File: src/rtl/speck_datapath_responder_if.sv
// Start/ack handshake and operand/result buses between the control path and the Speck datapath.
// The master drives the request and operands, and the slave returns the ack, busy and ciphertext.
interface speck_datapath_responder_if;
    logic        start_speck;
    logic [63:0] X;
    logic [63:0] K1;
    logic        eqz;
    logic        busy;
    logic [63:0] Y_out;

    modport master (
        output start_speck, X, K1,
        input  eqz, busy, Y_out
    );

    modport slave (
        input  start_speck, X, K1,
        output eqz, busy, Y_out
    );
endinterface

File: src/rtl/speck_datapath_responder.sv
// Iterative Speck-style cipher that answers start_speck with eqz. Start seen at edge N gives eqz after edge N+ROUNDS.
// Start must drop for one cycle between jobs. Define SPECK_ABORT_EN to let a start drop during RUN abort the job.
module speck_datapath_responder #(
    parameter int ROUNDS = 27
) (
    input  logic                        clk,
    input  logic                        reset_1,
    speck_datapath_responder_if.slave   bus
);

    localparam int RC_W = $clog2(ROUNDS + 1);

`ifdef SPECK_ABORT_EN
    localparam bit ABORT_EN = 1'b1;
`else
    localparam bit ABORT_EN = 1'b0;
`endif

    typedef enum logic [1:0] {
        IDLE = 2'd0,
        RUN  = 2'd1,
        DONE = 2'd2
    } state_t;

    state_t            state_q;
    logic [RC_W-1:0]   rc_q;
    logic [31:0]       x_q, y_q, k_q, l_q;
    logic [31:0]       x_d, y_d, k_d, l_d;
    logic [63:0]       y_out_q;
    logic              eqz_q;
    logic              busy_q;
    logic              last_round;

    // One round of the data path and the key schedule. The key schedule feeds the next round.
    always_comb begin
        x_d = ({x_q[7:0], x_q[31:8]} + y_q) ^ k_q;
        y_d = {y_q[28:0], y_q[31:29]} ^ x_d;
        l_d = (k_q + {l_q[7:0], l_q[31:8]}) ^ 32'(rc_q);
        k_d = {k_q[28:0], k_q[31:29]} ^ l_d;
    end

    assign last_round = (rc_q == RC_W'(ROUNDS - 1));

    always_ff @(posedge clk) begin
        if (!reset_1) begin
            state_q <= IDLE;
            rc_q    <= '0;
            x_q     <= '0;
            y_q     <= '0;
            k_q     <= '0;
            l_q     <= '0;
            y_out_q <= '0;
            eqz_q   <= 1'b0;
            busy_q  <= 1'b0;
        end else begin
            case (state_q)
                IDLE: begin
                    eqz_q  <= 1'b0;
                    busy_q <= 1'b0;
                    if (bus.start_speck) begin
                        x_q     <= bus.X[63:32];
                        y_q     <= bus.X[31:0];
                        l_q     <= bus.K1[63:32];
                        k_q     <= bus.K1[31:0];
                        rc_q    <= '0;
                        busy_q  <= 1'b1;
                        state_q <= RUN;
                    end
                end
                RUN: begin
                    if (ABORT_EN && !bus.start_speck) begin
                        // Abandon the job. The previous ciphertext stays visible.
                        busy_q  <= 1'b0;
                        state_q <= IDLE;
                    end else begin
                        x_q <= x_d;
                        y_q <= y_d;
                        l_q <= l_d;
                        k_q <= k_d;
                        if (last_round) begin
                            y_out_q <= {x_d, y_d};
                            busy_q  <= 1'b0;
                            eqz_q   <= 1'b1;
                            state_q <= DONE;
                        end else begin
                            rc_q <= rc_q + RC_W'(1);
                        end
                    end
                end
                DONE: begin
                    if (!bus.start_speck) begin
                        eqz_q   <= 1'b0;
                        state_q <= IDLE;
                    end
                end
                default: begin
                    eqz_q   <= 1'b0;
                    busy_q  <= 1'b0;
                    state_q <= IDLE;
                end
            endcase
        end
    end

    assign bus.eqz   = eqz_q;
    assign bus.busy  = busy_q;
    assign bus.Y_out = y_out_q;

endmodule
File: src/flat_wrapper.sv
// flat-port wrapper written by rule: the top's interface ports become plain ports
module speck_datapath_responder_flat 
#(
    parameter int ROUNDS = 27
)
  (clk, reset_1, bus_start_speck, bus_X, bus_K1, bus_eqz, bus_busy, bus_Y_out);
  speck_datapath_responder_if bus_i ();
  input  logic clk;
  input  logic reset_1;
  input wire logic [$bits(bus_i.start_speck)-1:0] bus_start_speck;
  input wire logic [$bits(bus_i.X)-1:0] bus_X;
  input wire logic [$bits(bus_i.K1)-1:0] bus_K1;
  output wire logic [$bits(bus_i.eqz)-1:0] bus_eqz;
  output wire logic [$bits(bus_i.busy)-1:0] bus_busy;
  output wire logic [$bits(bus_i.Y_out)-1:0] bus_Y_out;
  assign bus_i.start_speck = bus_start_speck;
  assign bus_i.X = bus_X;
  assign bus_i.K1 = bus_K1;
  assign bus_eqz = bus_i.eqz;
  assign bus_busy = bus_i.busy;
  assign bus_Y_out = bus_i.Y_out;
  speck_datapath_responder #(.ROUNDS(ROUNDS)) u_core (.clk(clk), .reset_1(reset_1), .bus(bus_i));
endmodule
File: config.mk
export PLATFORM = ihp-sg13g2
export DESIGN_NAME = speck_datapath_responder_flat
export DESIGN_NICKNAME = d
export VERILOG_FILES = /design/src/rtl/speck_datapath_responder_if.sv /design/src/rtl/speck_datapath_responder.sv /design/src/flat_wrapper.sv
export SDC_FILE = /design/constraint.sdc
export NUM_CORES = 1
export LEC_CHECK = 0
export BUFFER_PORTS_ARGS = -buffer_cell sg13g2_buf_4
export CAP_MARGIN = 20
export CORE_ASPECT_RATIO = 0.5
export CORE_MARGIN = 20
export CORE_UTILIZATION = 30
export CTS_CLUSTER_DIAMETER = 30
export DETAILED_ROUTE_END_ITERATION = 8
export GPL_TIMING_DRIVEN = 0
export PLACE_DENSITY = 0.45
export SLEW_MARGIN = 25
export SYNTH_ARGS = -nofsm -noshare
export SYNTH_HDL_FRONTEND = slang
export SYNTH_SLANG_ARGS = --single-unit
File: constraint.sdc
create_clock -name clk -period 2.49 [get_ports clk]
set_clock_uncertainty 0.15 [all_clocks]
set_input_delay 0.249 -clock clk [delete_from_list [all_inputs] [get_ports clk]]
set_output_delay 0.249 -clock clk [all_outputs]
set_load 0.02 [all_outputs]
==> impl_results.md, run 1 <==
- Root Driver: buf_16
- Worst Setup End Kind: flop
- CP Launch Point: u_core.x_q[1]
- Clk network pwr share: 47.9%
- Dpl hpwl: 75.3 mm
- Pin count of the biggest net entering global routing: 17
- Area delta synth->final: 42.1%
- Worst slack at placement: -0.402 ns
- First-pass GRT wire length: 128 mm
- Num CTS Buffers: 81
- Comb pwr share: 18.8%
- Crit Reg-Reg Endpoint: u_core.y_q[30]
- Most frequent cells in the layout: 351 x buf_1, 292 x nor2_1, 201 x tiehi
- Most common cell after layout, fill and taps aside: buf_1
- Sequential area share after synthesis: approximately 38%
- Fill cell count: 5,197
- Sw Ratio: between 20% and 30%
- I/O pin cnt: 197
- Synth Area per Inst: 14.2 µm²
- FP Rows: 53
- Leakage power: 3.12 µW
- Final Hold Vio Count: 0
- VDD IR max: 13.8 mV
- CP arrival: 2.61 ns
- Die width: 453 µm
- Starting Density: 31.0%
- Yosys reg bits: 201
- RR Startpoint: u_core.x_q[1]
- RSZ-0062 raised after global routing: true
- CTS H-tree lvls: 4
- Final period util: 103%
- # diodes: 0
- Cells after synthesis: 1,809
- Outcome: finished, violations left
- Core area: 0.0827 mm²
- FF-to-FF path depth: 13
- CP Launch Type: flop
- Initial DRC Count: 852
- WP data required: 2.52 ns
- Flop2flop setup slack: -0.08 ns
- Die area: 0.112 mm²
- Net Sw Power: about 3500 µW
- # Max-Cap Violations: 0
- Clock sinks: approximately 200
- Clk Latency, worst-skew pair: 0.32 ns
- Reg power frac: 33.4%
- Wirelength per Cell: approximately 37 µm
- Setup WS post-layout: -0.0819 ns
- Final min period: ~2.6 ns
- Die height: 247 µm
- PwrDens: 395 mW/mm²
- Endpoints failing setup: 19
- Final Max Tran Viols: 0
- Initial antenna violation count: 0
- Remaining DRCs: 0
- Clock buffer depth: 3
- Final WL: 92.8 mm
- Share of cells above drive strength 1: 18.3%
- CTS tree: done
- Post-route ant nets: 0
- Least-Margin Pin Slew: about 0.43 ns
- Max-fanout violation count: 1
- Tot GR Track Use: 10.6%
- TAP cells: 0
- Vias in the first global route: 14,700
- Most used DFF post-synth: dfrbpq_1
- CTS clk-pin slew, worst paths: 0.02 ns
- Ys Warns: 1
- First-pass DRT Iterations: 4
- Crit-path max FO: 4
- Port bufs: 194
- Failing checks: max-fanout violations, negative setup slack
- Post-Syn Area: 0.0256 mm²
- Non-Filler Instances: 2,536
- P_int: roughly 11,000 µW
- Min-delay worst type: in -> reg
- Fmax achieved: 389 MHz
- Placer Congestion: 0.477
- Slew Limit Headroom: 82.8%
- Critical path class: reg -> reg
- Min-delay src: bus_K1[17]
- GRT overflow: 0
- Vias per Instance: approximately 5.6
- Post-placement cell count: between 2,000 and 2,500
- Synth unique cells: 31
- Via Count: 14,300
- Crit path to: u_core.y_q[30]
- # nets final: about 2,600
cells in the mapped netlist, types with 6 or more instances:
cell | count | area, µm²
nor2_1 | 323 | 2340
buf_1 | 203 | 1470
dfrbpq_1 | 201 | 9850
a21oi_1 | 183 | 1660
xnor2_1 | 170 | 2470
o21ai_1 | 124 | 1120
nand2_1 | 116 | 842
mux2_1 | 76 | 1380
nor3_1 | 60 | 544
xor2_1 | 57 | 827
a221oi_1 | 47 | 682
nor2b_1 | 37 | 336
and2_1 | 36 | 327
inv_1 | 34 | 185
nand3_1 | 22 | 200
a22oi_1 | 21 | 228
or2_1 | 19 | 172
buf_2 | 17 | 154
a21o_1 | 14 | 178
and3_1 | 10 | 127
nand4_1 | 8 | 87.1
nand2b_1 | 6 | 54.4
registers in the layout, indices dropped and copies added (netlist names):
| name | count |
|---|---|
| u_core.bus.Y_out | 64 |
| u_core.bus.busy | 1 |
| u_core.bus.eqz | 1 |
| u_core.k_q | 32 |
| u_core.l_q | 32 |
| u_core.rc_q | 5 |
| u_core.state_q | 2 |
| u_core.x_q | 32 |
| u_core.y_q | 32 |
per-stage QoR:
step                      TNS, ns  instance area, µm²  total power (µW)  hold WS [ns]  utilization (%)
after floorplan                 0               27100              6310         0.178                -
after global placement     -10.58               29900              7140         0.143             36.1
after detailed placement   -11.86               30600              7200         0.144             37.0
after CTS                  -0.601               35700             14200      0.000286             43.1
after global routing        -8.06               36400             14800       0.00104             44.0
final                      -0.642               36400             14400        0.0440             44.0
critical path, cell delays in order, from the launching register on:
cell and delay (ns):
dfrbpq_1 0.16, buf_1 0.17, xnor2_1 0.15, nor4_1 0.41
nand2_1 0.11, or4_1 0.28, nand3_1 0.06, nand3_1 0.13
a221oi_1 0.16, buf_2 0.13, xnor2_1 0.12, xor2_1 0.23
a21oi_1 0.12, nor2_2 0.06
worst min path at each step:
| stage | cells past startpoint | slack (ns) | endpoint |
|---|---|---|---|
| detailed placement | 2 | 0.14 | u_core.bus.Y_out[12] |
| floorplan | 2 | 0.18 | u_core.bus.Y_out[12] |
| global route | 3 | 0.001 | u_core.k_q[17] |
| CTS | 3 | 0.0003 | u_core.k_q[16] |
| finish | 3 | 0.04 | u_core.k_q[17] |
| global placement | 2 | 0.14 | u_core.bus.Y_out[12] |
power by group through the flow:
stage | clock network [µW] | logic, µW | registers (µW)
after floorplan | 0 | 1560 | 4750
after global placement | 0 | 2380 | 4760
after detailed placement | 0 | 2440 | 4760
after CTS | 6900 | 2560 | 4770
after global routing | 7090 | 2940 | 4810
final | 6880 | 2700 | 4790
cell families (layout without fill, tap and decap cells):
kind of cell / after synthesis / count (layout) / synth area share [%]
flip-flops: 201 / 201 / 38.4
multiplexers: 76 / 76 / 5.38
XOR/XNOR: 227 / 227 / 12.9
AND/OR/NAND/NOR: 652 / 652 / 20.5
other: 1 / 201 / 0.0283
AO/OA/AOI/OAI: 391 / 391 / 15.2
buffers and inverters: 261 / 788 / 7.58
final cells by class:
type / count / area (µm²) / area share [%]
multi-input cells: 1346 / 14300 / 39.2
flip-flops and latches: 201 / 9870 / 27.1
repair buffers: 427 / 4920 / 13.5
clock buffers: 93 / 3960 / 10.9
plain buffers: 205 / 1580 / 4.34
tie cells: 201 / 1460 / 4.01
inverters: 34 / 185 / 0.508
clock inverters: 29 / 183 / 0.503
what timing repair did:
item | CTS | global route
hold buffers | 25 | 1
pin swaps | 53 | 99
setup buffers | 61 | 59
endpoints found under the setup margin | 74 | 109
resized for setup | 36 | 103
endpoints found under the hold margin | 25 | 1
routing by layer:
metal / vias up / global-route usage (%) / wire length, µm
Metal3: 346 / 18.8 / 44200
Metal2: 6528 / 23.9 / 45900
Metal4: 11 / 0.156 / 2640
Metal1: 7385 / - / -
Metal5: - / 0 / 89
No activity file was read; power rests on OpenSTA's default activity.
==> run 2, diff against run 1 <==
--- a/config.mk
+++ b/config.mk
@@ -9,11 +9,11 @@
 export CAP_MARGIN = 20
 export CORE_ASPECT_RATIO = 0.5
 export CORE_MARGIN = 20
-export CORE_UTILIZATION = 30
+export CORE_UTILIZATION = 50
 export CTS_CLUSTER_DIAMETER = 30
 export DETAILED_ROUTE_END_ITERATION = 8
 export GPL_TIMING_DRIVEN = 0
-export PLACE_DENSITY = 0.45
+export PLACE_DENSITY = 0.72
 export SLEW_MARGIN = 25
 export SYNTH_ARGS = -nofsm -noshare
 export SYNTH_HDL_FRONTEND = slang
==> constraint.sdc (replaced) <==
create_clock -name clk -period 2.1 [get_ports clk]
set_clock_uncertainty 0.15 [all_clocks]
set_input_delay 0.21 -clock clk [delete_from_list [all_inputs] [get_ports clk]]
set_output_delay 0.21 -clock clk [all_outputs]
set_load 0.02 [all_outputs]
==> impl_results.md, run 2 (synthesis results as in run 1) <==
- Outcome: finished, violations left
- Failing checks: negative setup slack
- Least-Margin Pin Slew: 0.378 ns (-0.0541 ns)
- Min-delay worst type: in -> reg
- CP most frequent cell: o21ai_1
- # Max-Cap Violations: 0 (unchanged)
- Die area: 0.0720 mm² (-36%)
- Final core occ: 71.7% (+28 points)
- Crit-path max FO: 4 (unchanged)
- P_int: 11,200 µW (+2.9%)
- Setup TNS: -31.69 ns (-31.05 ns)
- CP Launch Type: flop
- Final Hold Vio Count: 0 (unchanged)
- Flop2flop setup slack: -0.55 ns (-0.47 ns)
- Final min period: 2.65 ns (+0.0757 ns)
- # diodes: 0 (unchanged)
- Final period util: 126% (+23 points)
- Net Sw Power: 3710 µW (+6.8%)
- WP data required: 2.08 ns (-0.44 ns)
- I/O pin cnt: 197 (unchanged)
- Critical-path cell list: a22oi_1 > o21ai_1 > a221oi_1 > nor4_2 > buf_1 > nor3_2 > o21ai_1 > o21ai_1 > buf_2 > nand3_1 > o21ai_1 > o21ai_1 > xnor2_1 > xor2_1 > a21oi_1
- Number of flip-flops in the largest register: 64 (unchanged)
- Setup WS post-layout: -0.548 ns (-0.466 ns)
- Die width: 360 µm (-21%)
- Endpoints failing setup: 115 (+96)
- Clk network pwr share: 40.1% (-7.8 points)
- RSZ-0062 raised after global routing: true
- Max-fanout violation count: 0 (-1)
- Non-Filler Instances: 2,525 (-0.43%)
- Port bufs: 194 (unchanged)
- GRT overflow: 0 (unchanged)
- # nets final: 2,624 (-0.15%)
- Post-route ant nets: 0 (unchanged)
- Most frequent cells in the layout: 354 x buf_1, 283 x nor2_1, 201 x buf_4, 201 x tiehi, 186 x dfrbpq_1
- CTS tree: done
- Critical path class: reg -> reg
- First-pass DRT Iterations: 5 (+1)
- Placer Congestion: 0.518 (+8.6%)
- Comb pwr share: 21.8% (+3.0 points)
- Via Count: 15,000 (+5.3%)
- Initial antenna violation count: 0 (unchanged)
- Leakage power: 1.13 µW (-64%)
- CP arrival: 2.63 ns (+0.02 ns)
- CP bufs+invs: 2 (unchanged)
- Most common cell after layout, fill and taps aside: buf_1
- PwrDens: 420 mW/mm² (+6.4%)
- FP Rows: 41 (-23%)
- Clock buffer depth: 3 (unchanged)
- Worst slack at placement: -0.662 ns (-0.260 ns)
- Sw Ratio: 24.9% (+0.69 points)
- Vias per Instance: 5.95 (+5.7%)
- TAP cells: 0 (unchanged)
- Reg power frac: 38.1% (+4.7 points)
- Vias in the first global route: 14,700 (-0.095%)
- Wirelength per Cell: 32.4 µm (-12%)
- CTS clk-pin slew, worst paths: 0.02 ns (about the same)
- Num CTS Buffers: 55 (-32%)
- Tot GR Track Use: 14.4% (+3.8 points)
- Starting Density: 51.7% (+21 points)
- Final Max Tran Viols: 0 (unchanged)
- Core area: 0.0495 mm² (-40%)
- Area delta synth->final: 38.7%
- Clk Latency, worst-skew pair: 0.28 ns (-0.04 ns)
- VDD IR max: 17.2 mV (+24%)
- Slowest stage cell, crit path: nor4_2
- Pin count of the biggest net entering global routing: 9 (-8)
- Die height: 200 µm (-19%)
- Share of cells above drive strength 1: 19.1% (+0.75 points)
- Remaining DRCs: 0 (unchanged)
- Worst hold margin: 0.0287 ns (-0.0153 ns)
- Final WL: 81.7 mm (-12%)
- Initial DRC Count: 1,017 (+19%)
- Cell family with most CP delay: compound AO/OA/AOI/OAI gates
- Dpl hpwl: 63.7 mm (-15%)
- Slew Limit Headroom: 84.9% (+2.2 points)
- Post-placement cell count: 2,297 (unchanged)
- Root Driver: buf_16
- CP max stage delay: 0.26 ns (-0.15 ns)
- First-pass GRT wire length: 116 mm (-9.4%)
- Clock sinks: 201 (unchanged)
- Fmax achieved: 378 MHz (-2.9%)
- CTS H-tree lvls: 3 (-1)
- Worst Setup End Kind: flop
run 2: worst min-delay path, stage by stage:
cell	delay, ns
buf_4	0.06
a221oi_1	0.10
nor3_1	0.04
run 2: power by group through the flow:
stage          registers (µW)  clock network [µW]  logic (µW)
2_1_floorplan            5630                   0        1860
3_3_place_gp             5640                   0        2660
3_5_place_dp             5650                   0        2750
4_1_cts                  5650                5970        3050
5_1_grt                  5690                6150        3470
6_report                 5680                5990        3260
run 2: metal layers:
metal	vias to the layer above	wire length, µm	GRT usage [%]
Metal5	-	594	0.196
Metal4	48	5480	0.690
Metal3	795	37200	23.9
Metal2	6825	38400	34.1
Metal1	7356	-	-
run 2: worst paths after layout:
check                                     startpoint                   end  cells after the start
worst max-delay path                   u_core.x_q[9]        u_core.y_q[13]                     15
worst min-delay path                        bus_X[6]         u_core.y_q[6]                      3
worst max register to register         u_core.x_q[9]        u_core.y_q[13]                     15
worst min register to register  u_core.bus.Y_out[44]  u_core.bus.Y_out[44]                      2
run 2: timing repair:
item | in CTS | in global routing
gates resized for setup | 98 | 100
pin swaps | 117 | 74
hold buffers | 21 | 0
endpoints found under the setup margin | 148 | 157
setup buffers | 122 | 48
endpoints found under the hold margin | 21 | 0
run 2: per-stage QoR:
stage | power, µW | cell area (µm²)
floorplan | 7490 | 27100
global placement | 8300 | 29900
detailed placement | 8400 | 30600
CTS | 14700 | 35100
global route | 15300 | 35500
finish | 14900 | 35500
run 2: area by class of cell:
class / instances / area (µm²)
clock buffer: 66 / 2800
clock inverter: 23 / 160
buffer: 204 / 1550
sequential: 201 / 9870
fill: 2376 / 14000
inverter: 34 / 187
timing repair buffer: 450 / 5150
tie: 201 / 1460
multi-input combinational: 1346 / 14400
==> run 3, diff against run 2 <==
--- a/config.mk
+++ b/config.mk
@@ -5,15 +5,18 @@
 export SDC_FILE = /design/constraint.sdc
 export NUM_CORES = 1
 export LEC_CHECK = 0
+export ABC_AREA = 1
 export BUFFER_PORTS_ARGS = -buffer_cell sg13g2_buf_4
 export CAP_MARGIN = 20
+export CELL_PAD_IN_SITES_DETAIL_PLACEMENT = 1
+export CELL_PAD_IN_SITES_GLOBAL_PLACEMENT = 2
 export CORE_ASPECT_RATIO = 0.5
 export CORE_MARGIN = 20
-export CORE_UTILIZATION = 50
+export CORE_UTILIZATION = 34
 export CTS_CLUSTER_DIAMETER = 30
 export DETAILED_ROUTE_END_ITERATION = 8
 export GPL_TIMING_DRIVEN = 0
-export PLACE_DENSITY = 0.72
+export PLACE_DENSITY = 0.76
 export SLEW_MARGIN = 25
 export SYNTH_ARGS = -nofsm -noshare
 export SYNTH_HDL_FRONTEND = slang
==> impl_results.md, run 3 <==
- Share of cells above drive strength 1: 25.8% (+6.7 points)
- Fill cell count: 4,855 (+100%)
- Final min period: 3.13 ns (+0.487 ns)
- Final WL: 90.1 mm (+10%)
- Crit-path max FO: 3 (-1)
- Number of flip-flops in the largest register: 64 (unchanged)
- Pin count of the biggest net entering global routing: 17 (+8)
- Initial DRC Count: 728 (-28%)
- Remaining DRCs: 0 (unchanged)
- Clk Latency, worst-skew pair: 0.31 ns (+0.03 ns)
- Post-route ant nets: 0 (unchanged)
- Wirelength per Cell: 34.4 µm (+6.4%)
- First-pass GRT wire length: 132 mm (+14%)
- Synth top cells by count: 274 x nand2_1, 251 x a21oi_1, 201 x dfrbpq_1
- Failing checks: max-fanout violations, negative setup slack
- Top-count cell post-synth: nand2_1
- Ys Warns: 1 (unchanged)
- # nets final: 2,702 (+3.0%)
- First-pass DRT Iterations: 5 (unchanged)
- # Max-Cap Violations: 0 (unchanged)
- Clock buffer depth: 3 (unchanged)
- Top cells by area, synth: dfrbpq_1 40%, a21oi_1 9.4%, nand2_1 8.2%
- Least-Margin Pin Slew: 0.441 ns (+0.0629 ns)
- Synth top area share: 40.5% (+2.0 points)
- Vias per Instance: 5.52 (-7.3%)
- Port bufs: 195 (+0.52%)
- Tot GR Track Use: 12.5% (-1.9 points)
- Cells after synthesis: 1,700 (-6.0%)
- CP max stage delay: 0.20 ns (-0.06 ns)
- Min-delay worst type: in -> reg
- Fmax achieved: 319 MHz (-16%)
- I/O pin cnt: 197 (unchanged)
- Footprint of the multi-input gates: 0.0126 mm² (-12%)
- CP arrival: 3.17 ns (+0.54 ns)
- Via Count: 14,400 (-3.9%)
- Slowest stage cell, crit path: dfrbpq_2
- Sequential area share after synthesis: 40.5% (+2.0 points)
- Synth Area per Inst: 14.3 µm² (+1.1%)
- Core area: 0.0700 mm² (+41%)
- Slew Limit Headroom: 82.4% (-2.5 points)
- Vias in the first global route: 15,800 (+7.7%)
- Yosys reg bits: 201 (unchanged)
- TAP cells: 0 (unchanged)
- PwrDens: 470 mW/mm² (+12%)
- VDD IR max: 23.5 mV (+36%)
- Outcome: finished, violations left
- WP data required: 2.13 ns (+0.05 ns)
- Synth unique cells: 33 (+6.5%)
- # diodes: 0 (unchanged)
- Most used DFF post-synth: dfrbpq_1
- Leakage power: 2.12 µW (+87%)
- Final Max Tran Viols: 0 (unchanged)
- Endpoints failing setup: 132 (+15%)
- Placer Congestion: 0.492 (-5.0%)
- Root Driver: buf_16
- Initial antenna violation count: 0 (unchanged)
- Fin area: 0.0369 mm² (+4.0%)
- CTS clk-pin slew, worst paths: 0.02 ns (about the same)
- Area delta synth->final: 51.8%
- RSZ-0062 raised after global routing: true
- Die height: 229 µm (+15%)
- Setup TNS: -73.62 ns (-41.92 ns)
- FF+latch area: 0.00987 mm² (about the same)
- Starting Density: 34.8% (-17 points)
- Placed cell area: 0.0293 mm² (-4.2%)
- Worst Setup End Kind: flop
- GRT overflow: 0 (unchanged)
- Setup WS post-layout: -1.03 ns (-0.487 ns)
- CP most frequent cell: nand2_2
- Final Hold Vio Count: 0 (unchanged)
- Most common cell after layout, fill and taps aside: buf_1
- Biggest area consumer among synthesized cells: dfrbpq_1
- Clock sinks: 201 (unchanged)
- Dpl hpwl: 68.0 mm (+6.8%)
- Final period util: 149% (+23 points)
- Die area: 0.0959 mm² (+33%)
- Worst hold margin: 0.0419 ns (+0.0131 ns)
- CTS tree: done
- Most frequent cells in the layout: 326 x buf_1, 246 x nand2_1, 204 x a21oi_1
- Num CTS Buffers: 78 (+42%)
- Die width: 418 µm (+16%)
- FP Rows: 49 (+20%)
- CP Launch Type: flop
- Post-Syn Area: 0.0243 mm² (-5.0%)
- CTS H-tree lvls: 4 (+1)
- Critical path class: reg -> reg
- Max-fanout violation count: 1 (+1)
run 3: cell count changes after synthesis, sizes merged, moves of 29 or more:
cell	before	now
a21oi	185	257
buf	227	101
nor2	324	77
a221oi	47	7
nand2b	6	43
nor2b	37	8
inv	34	142
a21o	14	105
nand2	116	354
xnor2	170	118
nor3	60	2
o21ai	124	171
mux2	76	0
run 3: stage by stage:
| step | setup slack [ns] | instances | total power (µW) | util, % |
|---|---|---|---|---|
| finish | -1.03 | 2616 | 17300 | 52.8 |
| global route | -1.28 | 2616 | 17900 | 52.8 |
| CTS | -0.755 | 2726 | 17000 | 53.0 |
| detailed placement | -0.944 | 2185 | 8220 | 41.9 |
| global placement | -0.904 | 2095 | 8130 | 41.0 |
| floorplan | -0.453 | 1900 | 7280 | - |
run 3: final timing paths:
path	depth (start not counted)	startpoint	end	slack, ns
hold / removal	4	bus_K1[58]	u_core.l_q[26]	0.04
hold reg to reg	1	u_core.rc_q[4]	u_core.rc_q[4]	0.17
setup reg to reg	39	u_core.k_q[0]	u_core.k_q[31]	-1.03
setup / recovery	39	u_core.k_q[0]	u_core.k_q[31]	-1.03
run 3: report_power, final:
group	switching [µW]	internal, µW
Clock	2170	6260
Sequential	183	5530
Combinational	1810	1390
Total	4160	13200
run 3: per-layer routing:
metal | global-route usage [%] | wire length (µm) | vias to the layer above
Metal4 | 0.951 | 3020 | 6
Metal1 | - | - | 7348
Metal3 | 20.0 | 40200 | 316
Metal2 | 30.5 | 46800 | 6766
Metal5 | 0 | 20 | -
run 3: repair_timing:
action,4_1_cts,5_1_grt
pin swaps,60,107
hold endpoints to repair,38,0
gates cloned,0,0
resized for setup,75,155
hold buffers,38,0
endpoints found under the setup margin,193,191
setup buffers,440,114
run 3: worst max-delay path, delay by kind of cell, from the launching register on:
family,cells,cell delay (ns)
flops,1,0.20
simple gates,32,2.05
compound gates,3,0.31
buf+inv,4,0.30
run 3: logic make-up (layout without fill, tap and decap cells):
kind of cell    after synthesis  in the layout  share of synthesized area [%]
compound gates              555            555                           22.7
simple gates                551            551                           18.9
buf+inv                     244            960                           9.16
flops                       201            201                           40.5
xor+xnor                    148            148                           8.83
other cells                   1            201                         0.0298
run 3: layout make-up:
| class | instances | area share, % |
|---|---|---|
| repair buffers | 593 | 17.6 |
| inverters | 142 | 2.32 |
| tie cells | 201 | 3.95 |
| clock inverters | 28 | 0.496 |
| plain buffers | 100 | 3.66 |
| multi-input cells | 1254 | 34.2 |
| clock buffers | 97 | 11.1 |
| flip-flops and latches | 201 | 26.7 |
